## src/rtl/sensor_pkg.sv

```systemverilog
// Shared state encoding, request operand bundle and default register constants
// for the I2C sensor poller. SENSOR_CFG_WRITE_EN adds the config-write states.
package sensor_pkg;

    localparam logic [6:0] DEF_SENSOR_ADDR = 7'h48;
    localparam logic [7:0] DEF_PTR_REG     = 8'h00;
`ifdef SENSOR_CFG_WRITE_EN
    localparam logic [7:0] DEF_CFG_REG     = 8'h01;
    localparam logic [7:0] DEF_CFG_VAL     = 8'h60;

    typedef enum logic [3:0] {
        IDLE, CFG_REQ, CFG_WAIT, PTR_REQ, PTR_WAIT,
        RDH_REQ, RDH_WAIT, RDL_REQ, RDL_WAIT, DONE
    } state_t;
    localparam state_t RESET_STATE = CFG_REQ;
`else
    typedef enum logic [3:0] {
        IDLE, PTR_REQ, PTR_WAIT, RDH_REQ, RDH_WAIT, RDL_REQ, RDL_WAIT, DONE
    } state_t;
    localparam state_t RESET_STATE = IDLE;
`endif

    typedef struct packed {
        logic       rw;
        logic [7:0] data;
        logic [7:0] data_2;
        logic       ena_w_data_2;
    } req_ops_t;

    function automatic logic is_req_state(state_t s);
        logic r;
        r = (s == PTR_REQ) || (s == RDH_REQ) || (s == RDL_REQ);
`ifdef SENSOR_CFG_WRITE_EN
        r = r || (s == CFG_REQ);
`endif
        return r;
    endfunction

    // States that own a controller handshake and are therefore subject to the timeout.
    function automatic logic is_phase_state(state_t s);
        return (s != IDLE) && (s != DONE);
    endfunction

    function automatic state_t wait_of(state_t s);
        state_t w;
        case (s)
`ifdef SENSOR_CFG_WRITE_EN
            CFG_REQ: w = CFG_WAIT;
`endif
            PTR_REQ: w = PTR_WAIT;
            RDH_REQ: w = RDH_WAIT;
            default: w = RDL_WAIT;
        endcase
        return w;
    endfunction

endpackage

```

## src/rtl/sync_2ff.sv

```systemverilog
// Generic two-flop synchroniser for bringing asynchronous levels into the clk domain.
module sync_2ff #(
    parameter int WIDTH = 1
) (
    input  logic             clk,
    input  logic             rst_n,
    input  logic [WIDTH-1:0] d_i,
    output logic [WIDTH-1:0] q_o
);

    logic [WIDTH-1:0] meta_q;
    logic [WIDTH-1:0] sync_q;

    always_ff @(posedge clk or negedge rst_n) begin
        if (!rst_n) begin
            meta_q <= '0;
            sync_q <= '0;
        end else begin
            meta_q <= d_i;
            sync_q <= meta_q;
        end
    end

    assign q_o = sync_q;

endmodule

```

## src/rtl/i2c_sensor_poller.sv

```systemverilog
// Periodically reads a 16-bit register from an I2C sensor through a byte-level controller.
// Define SENSOR_CFG_WRITE_EN to add a one-shot config register write after reset / config timeout.
module i2c_sensor_poller
    import sensor_pkg::*;
#(
    parameter logic [6:0]  SENSOR_ADDR = DEF_SENSOR_ADDR,
    parameter logic [7:0]  PTR_REG     = DEF_PTR_REG,
`ifdef SENSOR_CFG_WRITE_EN
    parameter logic [7:0]  CFG_REG     = DEF_CFG_REG,
    parameter logic [7:0]  CFG_VAL     = DEF_CFG_VAL,
`endif
    parameter int unsigned POLL_PERIOD = 100000,
    parameter int unsigned TIMEOUT     = 4095
) (
    input  logic        clk,
    input  logic        rst_n,
    input  logic        poll_en,
    output logic [15:0] sample,
    output logic        sample_valid,
    output logic        err,
    output logic [7:0]  err_cnt,
    output logic        busy,
    output logic [6:0]  i2c_addr,
    output logic        i2c_rw,
    output logic [7:0]  i2c_data_in,
    output logic [7:0]  i2c_data_in_2,
    output logic        i2c_ena_w_data_2,
    output logic        i2c_enable,
    input  logic [7:0]  i2c_data_out,
    input  logic        i2c_ready
);

    localparam logic [31:0] PERIOD_LAST  = 32'(POLL_PERIOD - 1);
    localparam logic [31:0] TIMEOUT_LAST = 32'(TIMEOUT - 1);

    logic        ready_s;
    logic [31:0] per_cnt_q;
    logic        wrap;

    state_t      state_q;
    logic [31:0] phase_q;
    logic        en_q;
    req_ops_t    ops_q;
    logic [7:0]  msb_q;
    logic [7:0]  lsb_q;
    logic [15:0] sample_q;
    logic        svld_q;
    logic        err_q;
    logic [7:0]  errcnt_q;
`ifdef SENSOR_CFG_WRITE_EN
    logic        cfg_pend_q;
`endif

    function automatic req_ops_t ops_for(state_t s);
        req_ops_t o;
        o = '0;
        case (s)
`ifdef SENSOR_CFG_WRITE_EN
            CFG_REQ: begin
                o.data         = CFG_REG;
                o.data_2       = CFG_VAL;
                o.ena_w_data_2 = 1'b1;
            end
`endif
            PTR_REQ:          o.data = PTR_REG;
            RDH_REQ, RDL_REQ: o.rw   = 1'b1;
            default:          o      = '0;
        endcase
        return o;
    endfunction

    sync_2ff #(.WIDTH(1)) u_ready_sync (
        .clk   (clk),
        .rst_n (rst_n),
        .d_i   (i2c_ready),
        .q_o   (ready_s)
    );

    // Free-running poll timer; a wrap is only a one-cycle hint, never remembered.
    assign wrap = poll_en && (per_cnt_q == PERIOD_LAST);

    always_ff @(posedge clk or negedge rst_n) begin
        if (!rst_n) begin
            per_cnt_q <= '0;
        end else if (!poll_en || wrap) begin
            per_cnt_q <= '0;
        end else begin
            per_cnt_q <= per_cnt_q + 32'd1;
        end
    end

    always_ff @(posedge clk or negedge rst_n) begin
        if (!rst_n) begin
            state_q    <= RESET_STATE;
            phase_q    <= '0;
            en_q       <= 1'b0;
            ops_q      <= '0;
            msb_q      <= '0;
            lsb_q      <= '0;
            sample_q   <= '0;
            svld_q     <= 1'b0;
            err_q      <= 1'b0;
            errcnt_q   <= '0;
`ifdef SENSOR_CFG_WRITE_EN
            cfg_pend_q <= 1'b0;
`endif
        end else begin
            svld_q  <= 1'b0;
            err_q   <= 1'b0;
            phase_q <= phase_q + 32'd1;
            if (is_phase_state(state_q) && (phase_q >= TIMEOUT_LAST)) begin
                state_q <= IDLE;
                phase_q <= '0;
                en_q    <= 1'b0;
                err_q   <= 1'b1;
                if (errcnt_q != 8'hFF) begin
                    errcnt_q <= errcnt_q + 8'd1;
                end
`ifdef SENSOR_CFG_WRITE_EN
                if ((state_q == CFG_REQ) || (state_q == CFG_WAIT)) begin
                    cfg_pend_q <= 1'b1;
                end
`endif
            end else if (is_req_state(state_q)) begin
                // Only raise enable once the controller reports idle, so a request issued
                // straight after reset never mistakes the cleared synchroniser for an accept.
                if (!en_q) begin
                    if (ready_s) begin
                        en_q  <= 1'b1;
                        ops_q <= ops_for(state_q);
                    end
                end else if (!ready_s) begin
                    en_q    <= 1'b0;
                    state_q <= wait_of(state_q);
                    phase_q <= '0;
                end
            end else begin
                case (state_q)
                    IDLE: begin
                        phase_q <= '0;
                        if (wrap) begin
`ifdef SENSOR_CFG_WRITE_EN
                            state_q <= cfg_pend_q ? CFG_REQ : PTR_REQ;
`else
                            state_q <= PTR_REQ;
`endif
                        end
                    end
`ifdef SENSOR_CFG_WRITE_EN
                    CFG_WAIT: if (ready_s) begin
                        state_q    <= IDLE;
                        phase_q    <= '0;
                        cfg_pend_q <= 1'b0;
                    end
`endif
                    PTR_WAIT: if (ready_s) begin
                        state_q <= RDH_REQ;
                        phase_q <= '0;
                    end
                    RDH_WAIT: if (ready_s) begin
                        msb_q   <= i2c_data_out;
                        state_q <= RDL_REQ;
                        phase_q <= '0;
                    end
                    RDL_WAIT: if (ready_s) begin
                        lsb_q   <= i2c_data_out;
                        state_q <= DONE;
                        phase_q <= '0;
                    end
                    DONE: begin
                        sample_q <= {msb_q, lsb_q};
                        svld_q   <= 1'b1;
                        state_q  <= IDLE;
                        phase_q  <= '0;
                    end
                    default: begin
                        state_q <= IDLE;
                        phase_q <= '0;
                    end
                endcase
            end
        end
    end

    assign sample           = sample_q;
    assign sample_valid     = svld_q;
    assign err              = err_q;
    assign err_cnt          = errcnt_q;
    assign busy             = (state_q != IDLE);
    assign i2c_addr         = SENSOR_ADDR;
    assign i2c_rw           = ops_q.rw;
    assign i2c_data_in      = ops_q.data;
    assign i2c_data_in_2    = ops_q.data_2;
    assign i2c_ena_w_data_2 = ops_q.ena_w_data_2;
    assign i2c_enable       = en_q;

endmodule

```

## config.mk

```make
export PLATFORM = asap7
export DESIGN_NAME = i2c_sensor_poller
export DESIGN_NICKNAME = d
export VERILOG_FILES = /design/src/rtl/sensor_pkg.sv /design/src/rtl/sync_2ff.sv /design/src/rtl/i2c_sensor_poller.sv
export SDC_FILE = /design/constraint.sdc
export NUM_CORES = 1
export LEC_CHECK = 0
export CORE_ASPECT_RATIO = 1.25
export CORE_MARGIN = 2
export CORE_UTILIZATION = 50
export CORNER = WC
export DETAILED_ROUTE_END_ITERATION = 8
export DONT_BUFFER_PORTS = 1
export GPL_ROUTABILITY_DRIVEN = 0
export PLACE_DENSITY = 0.68
export SYNTH_ARGS = -nofsm -noshare
export SYNTH_HDL_FRONTEND = slang
export SYNTH_SLANG_ARGS = --single-unit
```

## constraint.sdc

```tcl
# times in ps, capacitances in fF
create_clock -name clk -period 675 [get_ports clk]
set_input_delay 67.5 -clock clk [delete_from_list [all_inputs] [get_ports clk]]
set_output_delay 67.5 -clock clk [all_outputs]
set_load 5 [all_outputs]
```

* Word-level counts from Yosys, hierarchy flattened
Index checks and enable logic that the tools add are counted.
Widths: inputs -> output; s select.
** Word-level totals
- Bits in registers :: 114
- Input bits :: 12
- Output and inout port bits :: 53
- Logic and storage cells :: 79
** Operators by class
- Add/subtract/negate cells :: 3
- Order comparisons :: 1
- Equal/unequal tests :: 16
- Muxes and demuxes :: 25
- Bitwise operators :: 3
- Reductions and logical operators :: 18
** Operators with widths (number)
- $mux 32 :: 7
- $add 32x1->32 const B :: 2
- $eq 32x17->1 const B :: 1
- $ge 32x12->1 const B :: 1
- $mux 4 :: 8
- $eq 4x3->1 const B :: 4
- $ne 4x3->1 const B :: 4
- $pmux 4 s4 :: 1
- $reduce_and 4->1 :: 3
- $add 8x1->8 const B :: 1
- $eq 4x2->1 const B :: 2
- $mux 1 :: 8
- $ne 8x8->1 const B :: 1
- $ne 3x3->1 const B :: 2
- $pmux 3 s2 :: 1
- $reduce_and 6->1 :: 1
- $eq 4x1->1 const B :: 1
- $logic_not 4->1 :: 1
- $ne 4x4->1 const B :: 1
- $reduce_bool 4->1 :: 1
- $logic_and 1x1->1 :: 3
- $logic_or 1x1->1 :: 3
- $not 1->1 :: 3
- $reduce_and 3->1 :: 1
- 5 further kinds :: 5

* Logic depth before layout (Yosys ltp)
Gate-level depths: netlist of run 1.
- Depth in word-level cells :: 6
- Gate-level depth with buffers :: 8
- Depth with buffers taken out :: 5

* Hierarchy
From an unflattened synthesis of run 1, not the netlist that was laid out.
** Second synthesis, totals
- Cell total of the unflattened synthesis :: 445
- Area, all modules :: 66.937 µm²
** Modules (own cells, without submodules)
- i2c_sensor_poller :: instances 1, cells each 440, area each 65.989 µm², sequential area each 34.496 µm²
- sync_2ff :: instances 1, cells each 5, area each 0.948 µm², sequential area each 0.758 µm²

* Worst setup path after synthesis of run 1
OpenSTA, ideal clock, no wires.
- Path kind :: register -> register
- Start point :: reg per_cnt_q[0]
- End point :: reg per_cnt_q[24]
- Setup time :: 33.9 ps
- Arrival time :: 502.2 ps
- Data required time :: 641.1 ps
- Slack :: 138.9 ps
- Cell stages (with the launch flop) :: 9
- Buffers on the path :: 3
- Period minus slack after synthesis :: 536.1 ps
- Cell sequence :: DFFASRHQNx1 OR5x1 BUFx3 OR4x2 OR3x1 BUFx6f BUFx12f XOR2x2 AND2x2
** Between the ends
- Cells in the longest elaborated chain, start to end :: 4
- Elaborated cells on any way between the ends :: 5
- Classes of those cells :: add/sub: 1; eq/ne: 1; mux: 1; reduce/logical: 2
** Ends and longest elaborated chain
- from (decl) :: RTL line i2c_sensor_poller.sv:37 : logic [31:0] per_cnt_q;
- from (signal assigned) :: RTL line i2c_sensor_poller.sv:88 : per_cnt_q <= per_cnt_q + 32'd1;
- branches (longest 3 deep; another with $add 32x1->32)
- $mux 32 (*) :: RTL line i2c_sensor_poller.sv:85 : end else if (!poll_en || wrap) begin
Mark *: on every way between the ends.
A chain may end at the register's enable or synchronous reset.

* Worst setup path in the final report of run 1
Same ends and word-level chain as after synthesis.

==> metrics.txt, run 1 <==
largest net degree at the start of global routing=94; clock slew at reported path FFs=42 ps; fmax=1.67 GHz; WP data arrival=667 ps; DIE HEIGHT=16.9 um; Worst Hold Margin=9.24 ps; via count=4086; Clk Latency, worst-skew pair=95 ps; Mean Syn Cell Area=0.153 um^2; DRT Pass-1 Iters=3; port bufs=0; HP Class=primary input to flop; fin crit share=88.7%; CTS Buf Count=9; min Tclk post-route=between 500 and 600 ps; Syn Std Cell Area=66.8 um^2; Starting Density=51.3%; share of cells above drive strength 1=21.2%; dpl hpwl=799 um; Layout Nets=~560; count of cell types in the netlist=32; area grow syn2layout=11.0%; # IOs=65; Antenna Cells=0; Routed Antenna Nets=0; CTS tree=done; Final TNS setup=0 ps; RSZ-0062 raised after global routing=false; YS warnings=1; total core area=between 100 and 150 um^2; Pleak=647 nW; drt drc=0; wire per inst=1.76 um; maximum VDD drop=around 2400 uV; DRT iter0 DRCs=80; Worst R2R Start=per_cnt_q[0]; Post-Place Worst Slack=84.1 ps; Synth Instances=438; CP Capture Type=flop; R2R depth=5; sequential area share after synthesis=52.7%; Critical Path Source=per_cnt_q[0]; r2r endpoint=per_cnt_q[24]; Final Max Tran Viols=0; Longest Clk Path Bufs=2; TritonCTS Sinks=a little over 90; Final Hold Viols=0; outcome=finished clean; Max-slew headroom=29.0%; clk root buf=BUFx4; vias in the first global route=3795; Row Count=47; end of the critical path=per_cnt_q[24]; worst slew pin tran=between 200 and 250 ps; Pwr Density=approximately 4800 nW/um^2; CP max FO=16; Startpoint Class=flop; Synth Register Bits=93; global route overflow=0; Die X=14.3 um; routed vias/inst=6.33; first-pass GRT wire length=1.86 mm; H-tree levels=3; MaxCap Viol Count=0; Reg2Reg Setup Slack=76 ps; drt total wl=between 1 and 1.5 mm; critical path class=flop to flop; final setup fails=0; clock skew=7.32 ps; Required @ worst endpoint=roughly 740 ps; global-route usage over all layers=5.72%; worst setup margin=76.3 ps; Die ar.=243 um^2
## power by group
group          total (mW)  switching (mW)  internal, mW
Sequential          0.157          0.0213         0.135
Clock              0.0680          0.0447        0.0233
Combinational       0.128          0.0769        0.0508
Total               0.353           0.143         0.209
## critical path, stage by stage (launching register included)
cell	delay, ps
DFFASRHQNx1	126
OR5x1	118
OR4x2	99
OR3x1	118
XOR2x2	79
AND2x2	29
## registers in the layout, indices dropped and copies added (netlist names)
signal / count
state_q: 3
u_ready_sync.q_o: 1
i2c_rw: 1
u_ready_sync.meta_q: 1
per_cnt_q: 32
lsb_q: 8
sample_valid: 1
sample: 16
phase_q: 12
err: 1
err_cnt: 8
msb_q: 8
i2c_enable: 1
## synthesized netlist by cell type
cell	instances	area, um^2
TIELOx1	1	0.0437
TIEHIx1	1	0.0437
AND5x1	1	0.117
BUFx3	3	0.262
DFFASRHQNx1	93	35.3
OR5x1	9	1.05
BUFx12f	1	0.262
AND2x4	1	0.146
OA211x2	8	0.933
NOR3x1	3	0.481
NAND3x1	1	0.160
NAND2x1	41	3.59
OA21x2	22	2.25
OAI21x1	18	2.10
AND2x2	10	0.875
BUFx2	34	2.48
INVx1	41	1.79
AOI211x1	1	0.175
OR3x1	25	2.19
OAI22x1	1	0.146
AO21x1	16	1.40
XOR2x2	6	0.962
BUFx6f	8	1.17
AOI21x1	4	0.467
AND3x1	31	2.71
OR2x2	17	1.49
OR4x2	1	0.117
XNOR2x2	6	0.962
NOR2x1	17	1.49
AND4x1	6	0.612
AND3x2	1	0.102
OR4x1	10	1.02
## cell type report
type                       count  area [um^2]
inverter                      41         1.79
clock buffer                   9        0.919
timing repair buffer          29         2.22
sequential                    93         35.3
fill                         710         56.0
clock inverter                 7        0.612
tap                           94         2.74
tie                          117         5.12
multi-input combinational    256         25.5
## what timing repair did
item                                   CTS  global route
hold buffers                            27             1
setup buffers                            0             0
endpoints found under the hold margin  118             2
## per-layer routing
layer  up-vias  global-route usage (%)  routed length (um)
M3         211                    11.3                 561
M5           0                    1.69                  47
M4          47                    1.96                  96
M2        2294                    13.0                 433
M6           0                       0                   0
M7           -                       0                   0
M1        1534                       -                   -
## cell families (layout without fill, tap and decap cells)
family	Yosys count	in the layout	synth area share (%)
simple gates	174	174	24.1
flops	93	93	52.7
buf+inv	87	86	8.92
compound gates	70	70	11.2
xor+xnor	12	12	2.88
other cells	2	117	0.131
## stage by stage
step	std cells	utilization (%)	instance area (um^2)	power, mW
2_1_floorplan	553	-	71.9	0.272
3_3_place_gp	602	54.2	70.5	0.277
3_5_place_dp	602	54.2	70.5	0.278
4_1_cts	645	56.9	74.1	0.355
5_1_grt	646	57.0	74.2	0.367
6_report	646	57.0	74.2	0.353
## worst min-delay path by stage
stage | from | to | slack (ps) | cells after the start
5_1_grt | poll_en | per_cnt_q[5] | 6 | 2
3_5_place_dp | rst_n | err_cnt[6] | 43 | 0
4_1_cts | i2c_data_out[7] | msb_q[7] | 1 | 2
3_3_place_gp | rst_n | err_cnt[6] | 43 | 0
2_1_floorplan | rst_n | err | 39 | 0
6_report | poll_en | per_cnt_q[5] | 9 | 2
## placed cells by master, fill, tap and decap left out, types with 2 or more instances in the layout
| cell type | synthesis | layout |
|---|---|---|
| AND2x2 | 10 | 10 |
| AND3x1 | 31 | 31 |
| AND4x1 | 6 | 6 |
| AO21x1 | 16 | 16 |
| AOI21x1 | 4 | 4 |
| BUFx2 | 34 | 28 |
| BUFx4 | 0 | 9 |
| DFFASRHQNx1 | 93 | 93 |
| INVx1 | 41 | 41 |
| INVx3 | 0 | 3 |
| INVx4 | 0 | 2 |
| NAND2x1 | 41 | 41 |
| NOR2x1 | 17 | 17 |
| NOR3x1 | 3 | 3 |
| OA211x2 | 8 | 8 |
| OA21x2 | 22 | 22 |
| OAI21x1 | 18 | 18 |
| OR2x2 | 17 | 17 |
| OR3x1 | 25 | 25 |
| OR4x1 | 10 | 10 |
| OR5x1 | 9 | 9 |
| TIEHIx1 | 1 | 95 |
| TIELOx1 | 1 | 22 |
| XNOR2x2 | 6 | 6 |
| XOR2x2 | 6 | 6 |
No activity file was read; power rests on OpenSTA's default activity.
==> run 2: changes to the inputs <==
--- a/config.mk
+++ b/config.mk
@@ -5,6 +5,8 @@
 export SDC_FILE = /design/constraint.sdc
 export NUM_CORES = 1
 export LEC_CHECK = 0
+export CELL_PAD_IN_SITES_DETAIL_PLACEMENT = 0
+export CELL_PAD_IN_SITES_GLOBAL_PLACEMENT = 1
 export CORE_ASPECT_RATIO = 1.25
 export CORE_MARGIN = 2
 export CORE_UTILIZATION = 50
@@ -12,7 +14,7 @@
 export DETAILED_ROUTE_END_ITERATION = 8
 export DONT_BUFFER_PORTS = 1
 export GPL_ROUTABILITY_DRIVEN = 0
-export PLACE_DENSITY = 0.68
+export PLACE_DENSITY_LB_ADDON = 0.1
 export SYNTH_ARGS = -nofsm -noshare
 export SYNTH_HDL_FRONTEND = slang
 export SYNTH_SLANG_ARGS = --single-unit
==> run 2 against run 1 <==
  * Global-route usage barely moved
  * Hold slack lost 8.5 ps
  * Fmax increased by 7.3%
  * First-iteration DRC count rose by 38%
  * Via count down 0.29%
==> metrics.txt, run 2 (synthesized netlist as in run 1, its figures left out) <==
outcome=finished clean; critical path class=flop to flop; maximum VDD drop=2490 uV (+2.0%); RSZ-0062 raised after global routing=false; final instance area=74.7 um^2 (+0.69%); Routed Antenna Nets=0 (unchanged); CP max FO=16 (unchanged); HP Class=primary input to async pin; Required @ worst endpoint=767 ps (+24 ps); total core area=130 um^2 (unchanged); M2 wire length=435 um (+0.46%); Max stage delay on crit path=153 ps (+28 ps); Reg2Reg Setup Slack=117 ps (+41 ps); non-filler cells, final=649 (+0.46%); Starting Density=51.3% (unchanged); Pleak=658 nW (+1.8%); Worst Hold Margin=0.717 ps (-8.52 ps); via count=4074 (-0.29%); Startpoint Class=flop; placed inst area=70.7 um^2 (+0.21%); DRT Pass-1 Iters=4 (+1); CTS Buf Count=9 (unchanged); commonest non-fill, non-tap cell in the layout=TIEHIx1; drt total wl=1.12 mm (-1.3%); Largest register FFs=32 (unchanged); Max-slew headroom=16.8% (-12 points); worst slew pin tran=266 ps (+39.0 ps); worst path buffer plus inverter count=1 (+1); CP Capture Type=flop; drt drc=0 (unchanged); Die X=14.3 um (unchanged); port bufs=0 (unchanged); Final Max Tran Viols=0 (unchanged); fmax=1.79 GHz (+7.3%); most frequent cells in the layout=TIEHIx1, DFFASRHQNx1, INVx1, NAND2x1; Die ar.=243 um^2 (unchanged); CTS tree=done; Critical Path Stages=6 (+1); first-pass GRT wire length=1.83 mm (-1.2%); WL M4=89 um (-7.3%); vias in the first global route=3701 (-2.5%); Layout Nets=562 (+0.54%); # IOs=65 (unchanged); final setup fails=0 (unchanged); wire per inst=1.73 um (-1.8%); Worst R2R Start=state_q[0]; largest reg by FF count=per_cnt_q; r2r endpoint=msb_q[3]; slowest stage cell, crit path=AND5x1; CP Cell Sequence=AND3x1 > OR5x1 > AND5x1 > NOR2x1 > AO21x1 > BUFx2; min Tclk post-route=558 ps (-40.8 ps); clock skew=7.33 ps (+0.0102 ps); Pwr Density=4840 nW/um^2 (+1.7%); Final TNS setup=0 ps (unchanged); share of cells above drive strength 1=21.6% (+0.43 points); Clk Latency, worst-skew pair=96 ps (about the same); clk root buf=BUFx4; global-route usage over all layers=5.74% (+0.019 points); fin crit share=82.6% (-6.0 points); post-CTS setup buffers=0 (unchanged); DRT iter0 DRCs=110 (+38%); TritonCTS Sinks=93 (unchanged); Final Hold Viols=0 (unchanged); area grow syn2layout=11.8%; MaxCap Viol Count=0 (unchanged); largest net degree at the start of global routing=94 (unchanged); H-tree levels=3 (unchanged); Antenna Cells=0 (unchanged); Row Count=47 (unchanged); WP data arrival=650 ps (-17 ps); DIE HEIGHT=16.9 um (unchanged); Longest Clk Path Bufs=2 (unchanged); routed vias/inst=6.28 (-0.75%); # fillers=705 (-0.70%); Largest delay share family, worst path=simple AND/OR/NAND/NOR gates; dpl hpwl=808 um (+1.0%); global route overflow=0 (unchanged); R2R depth=6 (+1); placed insts=604 (+0.33%); DR WL M3=545 um (-2.9%); clock slew at reported path FFs=42 ps (about the same)
run 2: cell count changes in the layout (fill, tap and decap cells not counted), sizes merged:
cell,change
BUF,+5
INV,-2
run 2: layout make-up:
class	instances	area, um^2	share of cell area [%]
flip-flops and latches	93	35.3	47.2
multi-input cells	256	25.5	34.2
tie cells	117	5.12	6.85
well taps	94	2.74	3.67
repair buffers	32	2.43	3.26
inverters	41	1.79	2.40
clock buffers	11	1.33	1.78
clock inverters	5	0.496	0.664
run 2: worst reg2reg max path: stages (launching register included):
cell         delay, ps
DFFASRHQNx1        148
AND3x1              71
OR5x1               70
AND5x1             153
NOR2x1              45
AO21x1              40
BUFx2               30
run 2: power by group:
part | switching, mW | total, mW | internal [mW]
clock | 0.0446 | 0.0768 | 0.0322
combinational | 0.0759 | 0.128 | 0.0513
sequential | 0.0214 | 0.157 | 0.135
total | 0.142 | 0.361 | 0.219
run 2: worst max-delay path by stage:
stage,start,end
after global routing,state_q[0],msb_q[3]
final,state_q[0],msb_q[3]
after CTS,state_q[0],msb_q[3]
after detailed placement,per_cnt_q[0],per_cnt_q[27]
after floorplan,per_cnt_q[0],per_cnt_q[24]
after global placement,per_cnt_q[0],per_cnt_q[25]
run 2: through the flow:
step	setup slack, ps	util (%)	total power [mW]
after floorplan	139	-	0.272
after global placement	137	54.3	0.277
after detailed placement	131	54.3	0.278
after CTS	118	57.4	0.364
after global routing	95.0	57.4	0.377
final	117	57.4	0.361
run 2: repair_timing:
item                                    CTS  global route
endpoints found under the hold margin   118             0
hold buffers                             29             0
endpoints found under the setup margin    0             0
run 2: routing by layer:
metal,global-route usage [%],part of all wire (%)
M2,13.3,39
M3,11.1,49
M4,1.42,7.9
M5,2.25,4.7
M6,0,0
M7,0,0
==> run 3: changes to the inputs <==
--- a/config.mk
+++ b/config.mk
@@ -5,11 +5,12 @@
 export SDC_FILE = /design/constraint.sdc
 export NUM_CORES = 1
 export LEC_CHECK = 0
+export ABC_AREA = 1
 export CELL_PAD_IN_SITES_DETAIL_PLACEMENT = 0
 export CELL_PAD_IN_SITES_GLOBAL_PLACEMENT = 1
 export CORE_ASPECT_RATIO = 1.25
 export CORE_MARGIN = 2
-export CORE_UTILIZATION = 50
+export CORE_UTILIZATION = 46
 export CORNER = WC
 export DETAILED_ROUTE_END_ITERATION = 8
 export DONT_BUFFER_PORTS = 1
==> constraint.sdc (replaced) <==
# times in ps, capacitances in fF
create_clock -name clk -period 465 [get_ports clk]
set_input_delay 46.5 -clock clk [delete_from_list [all_inputs] [get_ports clk]]
set_output_delay 46.5 -clock clk [all_outputs]
set_load 5 [all_outputs]
==> run 3 against run 2 <==
  * Die area up 16%
  * Combinational power grew 69%
  * Utilization decreased by 2.8 points
  * Power is 48% higher
  * Critical path depth up 3
  * Clock power rose by 30%
  * Fmax rose by 23%
  * Routed wire length grew 15%
  * Non-clock buffer count rose by 37
  * Critical endpoint is now msb_q[6]
  * Highest routed layer unchanged
  * Cell count grew 25%
  * Worst setup slack got worse by 110 ps
  * Largest power group unchanged
==> metrics.txt, run 3 <==
global-route usage over all layers=5.68% (-0.055 points); clk root buf=BUFx4; clock share of power=18.7% (-2.6 points); Cells on Worst Hold Path=3; clock skew=8.84 ps (+1.50 ps); Int Pwr=0.312 mW (+43%); Post-synth ARST share=100% (unchanged); Mean Syn Cell Area=0.137 um^2 (-10%); # IOs=65 (unchanged); routed vias/inst=5.67 (-9.6%); wire per inst=1.59 um (-8.2%); critical path class=flop to flop; Longest Clk Path Bufs=2 (unchanged); final setup fails=0 (unchanged); via count=4617 (+13%); Row Count=52 (+11%); cell accounting for the most synthesized area=DFFASRHQNx1; Max-slew headroom=47.7% (+31 points); Syn Std Cell Area=74.7 um^2 (+12%); CTS Buf Count=9 (unchanged); largest net degree at the start of global routing=74 (-21%); MaxCap Viol Count=0 (unchanged); commonest non-fill, non-tap cell in the layout=NAND2x1; RSZ-0062 raised after global routing=false; Reg2Reg Setup Slack=10 ps (-107 ps); Die X=15.4 um (+7.4%); clock slew at reported path FFs=41 ps (-2 ps); Routed Antenna Nets=0 (unchanged); Synth top cells by count=NAND2x1, DFFASRHQNx1, NOR2x1, INVx1, AND3x1; H-tree levels=3 (unchanged); Clk Latency, worst-skew pair=98 ps (+2 ps); drt total wl=1.29 mm (+15%); WP data arrival=527 ps (-123 ps); fmax=2.20 GHz (+23%); DIE HEIGHT=18.2 um (+7.8%); area grow syn2layout=16.3%; CP max FO=16 (unchanged); dpl hpwl=948 um (+17%); global route overflow=0 (unchanged); Synth area leaders=DFFASRHQNx1, NAND2x1, NOR2x1, AND3x1, INVx1; CTS tree=done; sequential area share after synthesis=47.2% (-5.5 points); Worst R2R Start=state_q[1]; Synth Instances=545 (+24%); Required @ worst endpoint=537 ps (-230 ps); Sequential Area=35.3 um^2 (unchanged); share of cells above drive strength 1=21.7% (+0.069 points); DRT iter0 DRCs=59 (-46%); Synth Flop Type=DFFASRHQNx1; Pwr Density=6150 nW/um^2 (+27%); count of cell types in the netlist=32 (unchanged); most common cell in the netlist=NAND2x1; Hold Startpoint=i2c_data_out[2]; Starting Density=46.9% (-4.4 points); vias in the first global route=4483 (+21%); CP Capture Type=flop; Antenna Cells=0 (unchanged); DRT Pass-1 Iters=3 (-1); outcome=finished clean; Layout Nets=718 (+28%); Final Max Tran Viols=0 (unchanged); Final TNS setup=0 ps (unchanged); largest reg by FF count=per_cnt_q; maximum VDD drop=1820 uV (-27%); Startpoint Class=flop; Comb pwr share=40.5% (+5.2 points); fin crit share=97.8% (+15 points); switching pwr=0.222 mW (+56%); min Tclk post-route=455 ps (-103 ps); TritonCTS Sinks=93 (unchanged); Switching Share=41.5% (+2.2 points); Final Hold Viols=0 (unchanged); share of the synthesized area in the top cell type=47.2% (-5.5 points); sink of the worst hold path=lsb_q[2]; # fillers=869 (+23%); r2r endpoint=msb_q[6]; Pleak=785 nW (+19%); first-pass GRT wire length=2.13 mm (+16%); area taken by multi-input logic gates=32.9 um^2 (+29%); placed inst area=82.0 um^2 (+16%); Largest register FFs=32 (unchanged); R2R depth=9 (+3); YS warnings=1 (unchanged); most frequent cells in the layout=NAND2x1, TIEHIx1, DFFASRHQNx1; Reg power frac=40.7% (-2.7 points); Critical Path Source=state_q[1]; final instance area=86.8 um^2 (+16%); Synth Register Bits=93 (unchanged); total core area=159 um^2 (+22%); Die ar.=281 um^2 (+16%); total power=0.534 mW (+48%); worst slew pin tran=167 ps (-98.9 ps); HP Class=primary input to flop; drt drc=0 (unchanged); port bufs=0 (unchanged)
run 3: cell count changes in the layout (fill, tap and decap cells not counted), sizes merged, moves of 8 or more:
cell / previous run / this run
OR2: 17 / 2
AND3: 32 / 40
OA21: 22 / 13
AO21: 16 / 31
NOR2: 17 / 87
OR3: 25 / 7
NAND2: 41 / 106
OR4: 11 / 1
OA211: 8 / 0
BUF: 43 / 79
OR5: 9 / 0
INV: 46 / 81
run 3: critical path, cell delays in order (launching register included):
cell	delay (ps)
DFFASRHQNx1	114
BUFx2	49
AND2x2	32
INVx1	15
OR3x1	44
AO21x1	39
BUFx5	52
NAND2x1	24
OA21x2	34
BUFx2	25
run 3: layout make-up:
type,count,area share (%)
well taps,104,3.49
inverters,76,4.18
flip-flops and latches,93,40.6
multi-input cells,340,37.9
tie cells,117,5.89
clock buffers,10,1.26
clock inverters,5,0.504
repair buffers,69,6.15
run 3: kinds of logic (layout without fill, tap and decap cells):
| group | Yosys count | count (layout) | synth area share (%) |
|---|---|---|---|
| compound gates | 66 | 66 | 8.88 |
| xor+xnor | 10 | 10 | 2.17 |
| buf+inv | 111 | 160 | 8.77 |
| flops | 93 | 93 | 47.2 |
| other cells | 2 | 117 | 0.117 |
| simple gates | 263 | 264 | 32.9 |
run 3: timing repair:
action	4_1_cts	5_1_grt
setup buffers	0	8
hold endpoints to repair	125	8
hold buffers	28	6
setup endpoints to repair	0	18
run 3: worst max path at each step:
stage / endpoint / slack, ps / cells after the start
2_1_floorplan: per_cnt_q[25] / 32 / 9
3_3_place_gp: lsb_q[6] / 19 / 9
3_5_place_dp: lsb_q[0] / 13 / 9
4_1_cts: lsb_q[0] / 7 / 9
5_1_grt: phase_q[4] / 3 / 8
6_report: msb_q[6] / 10 / 9
run 3: per-stage QoR:
| stage | worst slack [ps] | cells | hold WS [ps] | utilization, % |
|---|---|---|---|---|
| final | 10.1 | 814 | 7.20 | 54.5 |
| after global routing | 2.69 | 814 | 0.0719 | 54.5 |
| after CTS | 7.03 | 799 | 0.502 | 53.8 |
| after detailed placement | 13.4 | 756 | 21.7 | 51.5 |
| after global placement | 18.8 | 756 | 21.6 | 51.5 |
| after floorplan | 32.2 | 660 | 18.3 | - |
run 3: metal layers:
metal / vias up / wire [um] / track usage [%]
M7: - / 0 / 0
M6: 0 / 0 / 0
M5: 0 / 47 / 1.86
M4: 57 / 74 / 1.68
M3: 161 / 688 / 12.2
M2: 2545 / 482 / 11.8
M1: 1854 / - / -
run 3: power groups by stage:
stage	clock, mW	sequential (mW)	combinational, mW
global placement	0	0.223	0.200
detailed placement	0	0.223	0.202
CTS	0.104	0.219	0.212
global route	0.110	0.220	0.228
floorplan	0	0.220	0.190
finish	0.100	0.218	0.216
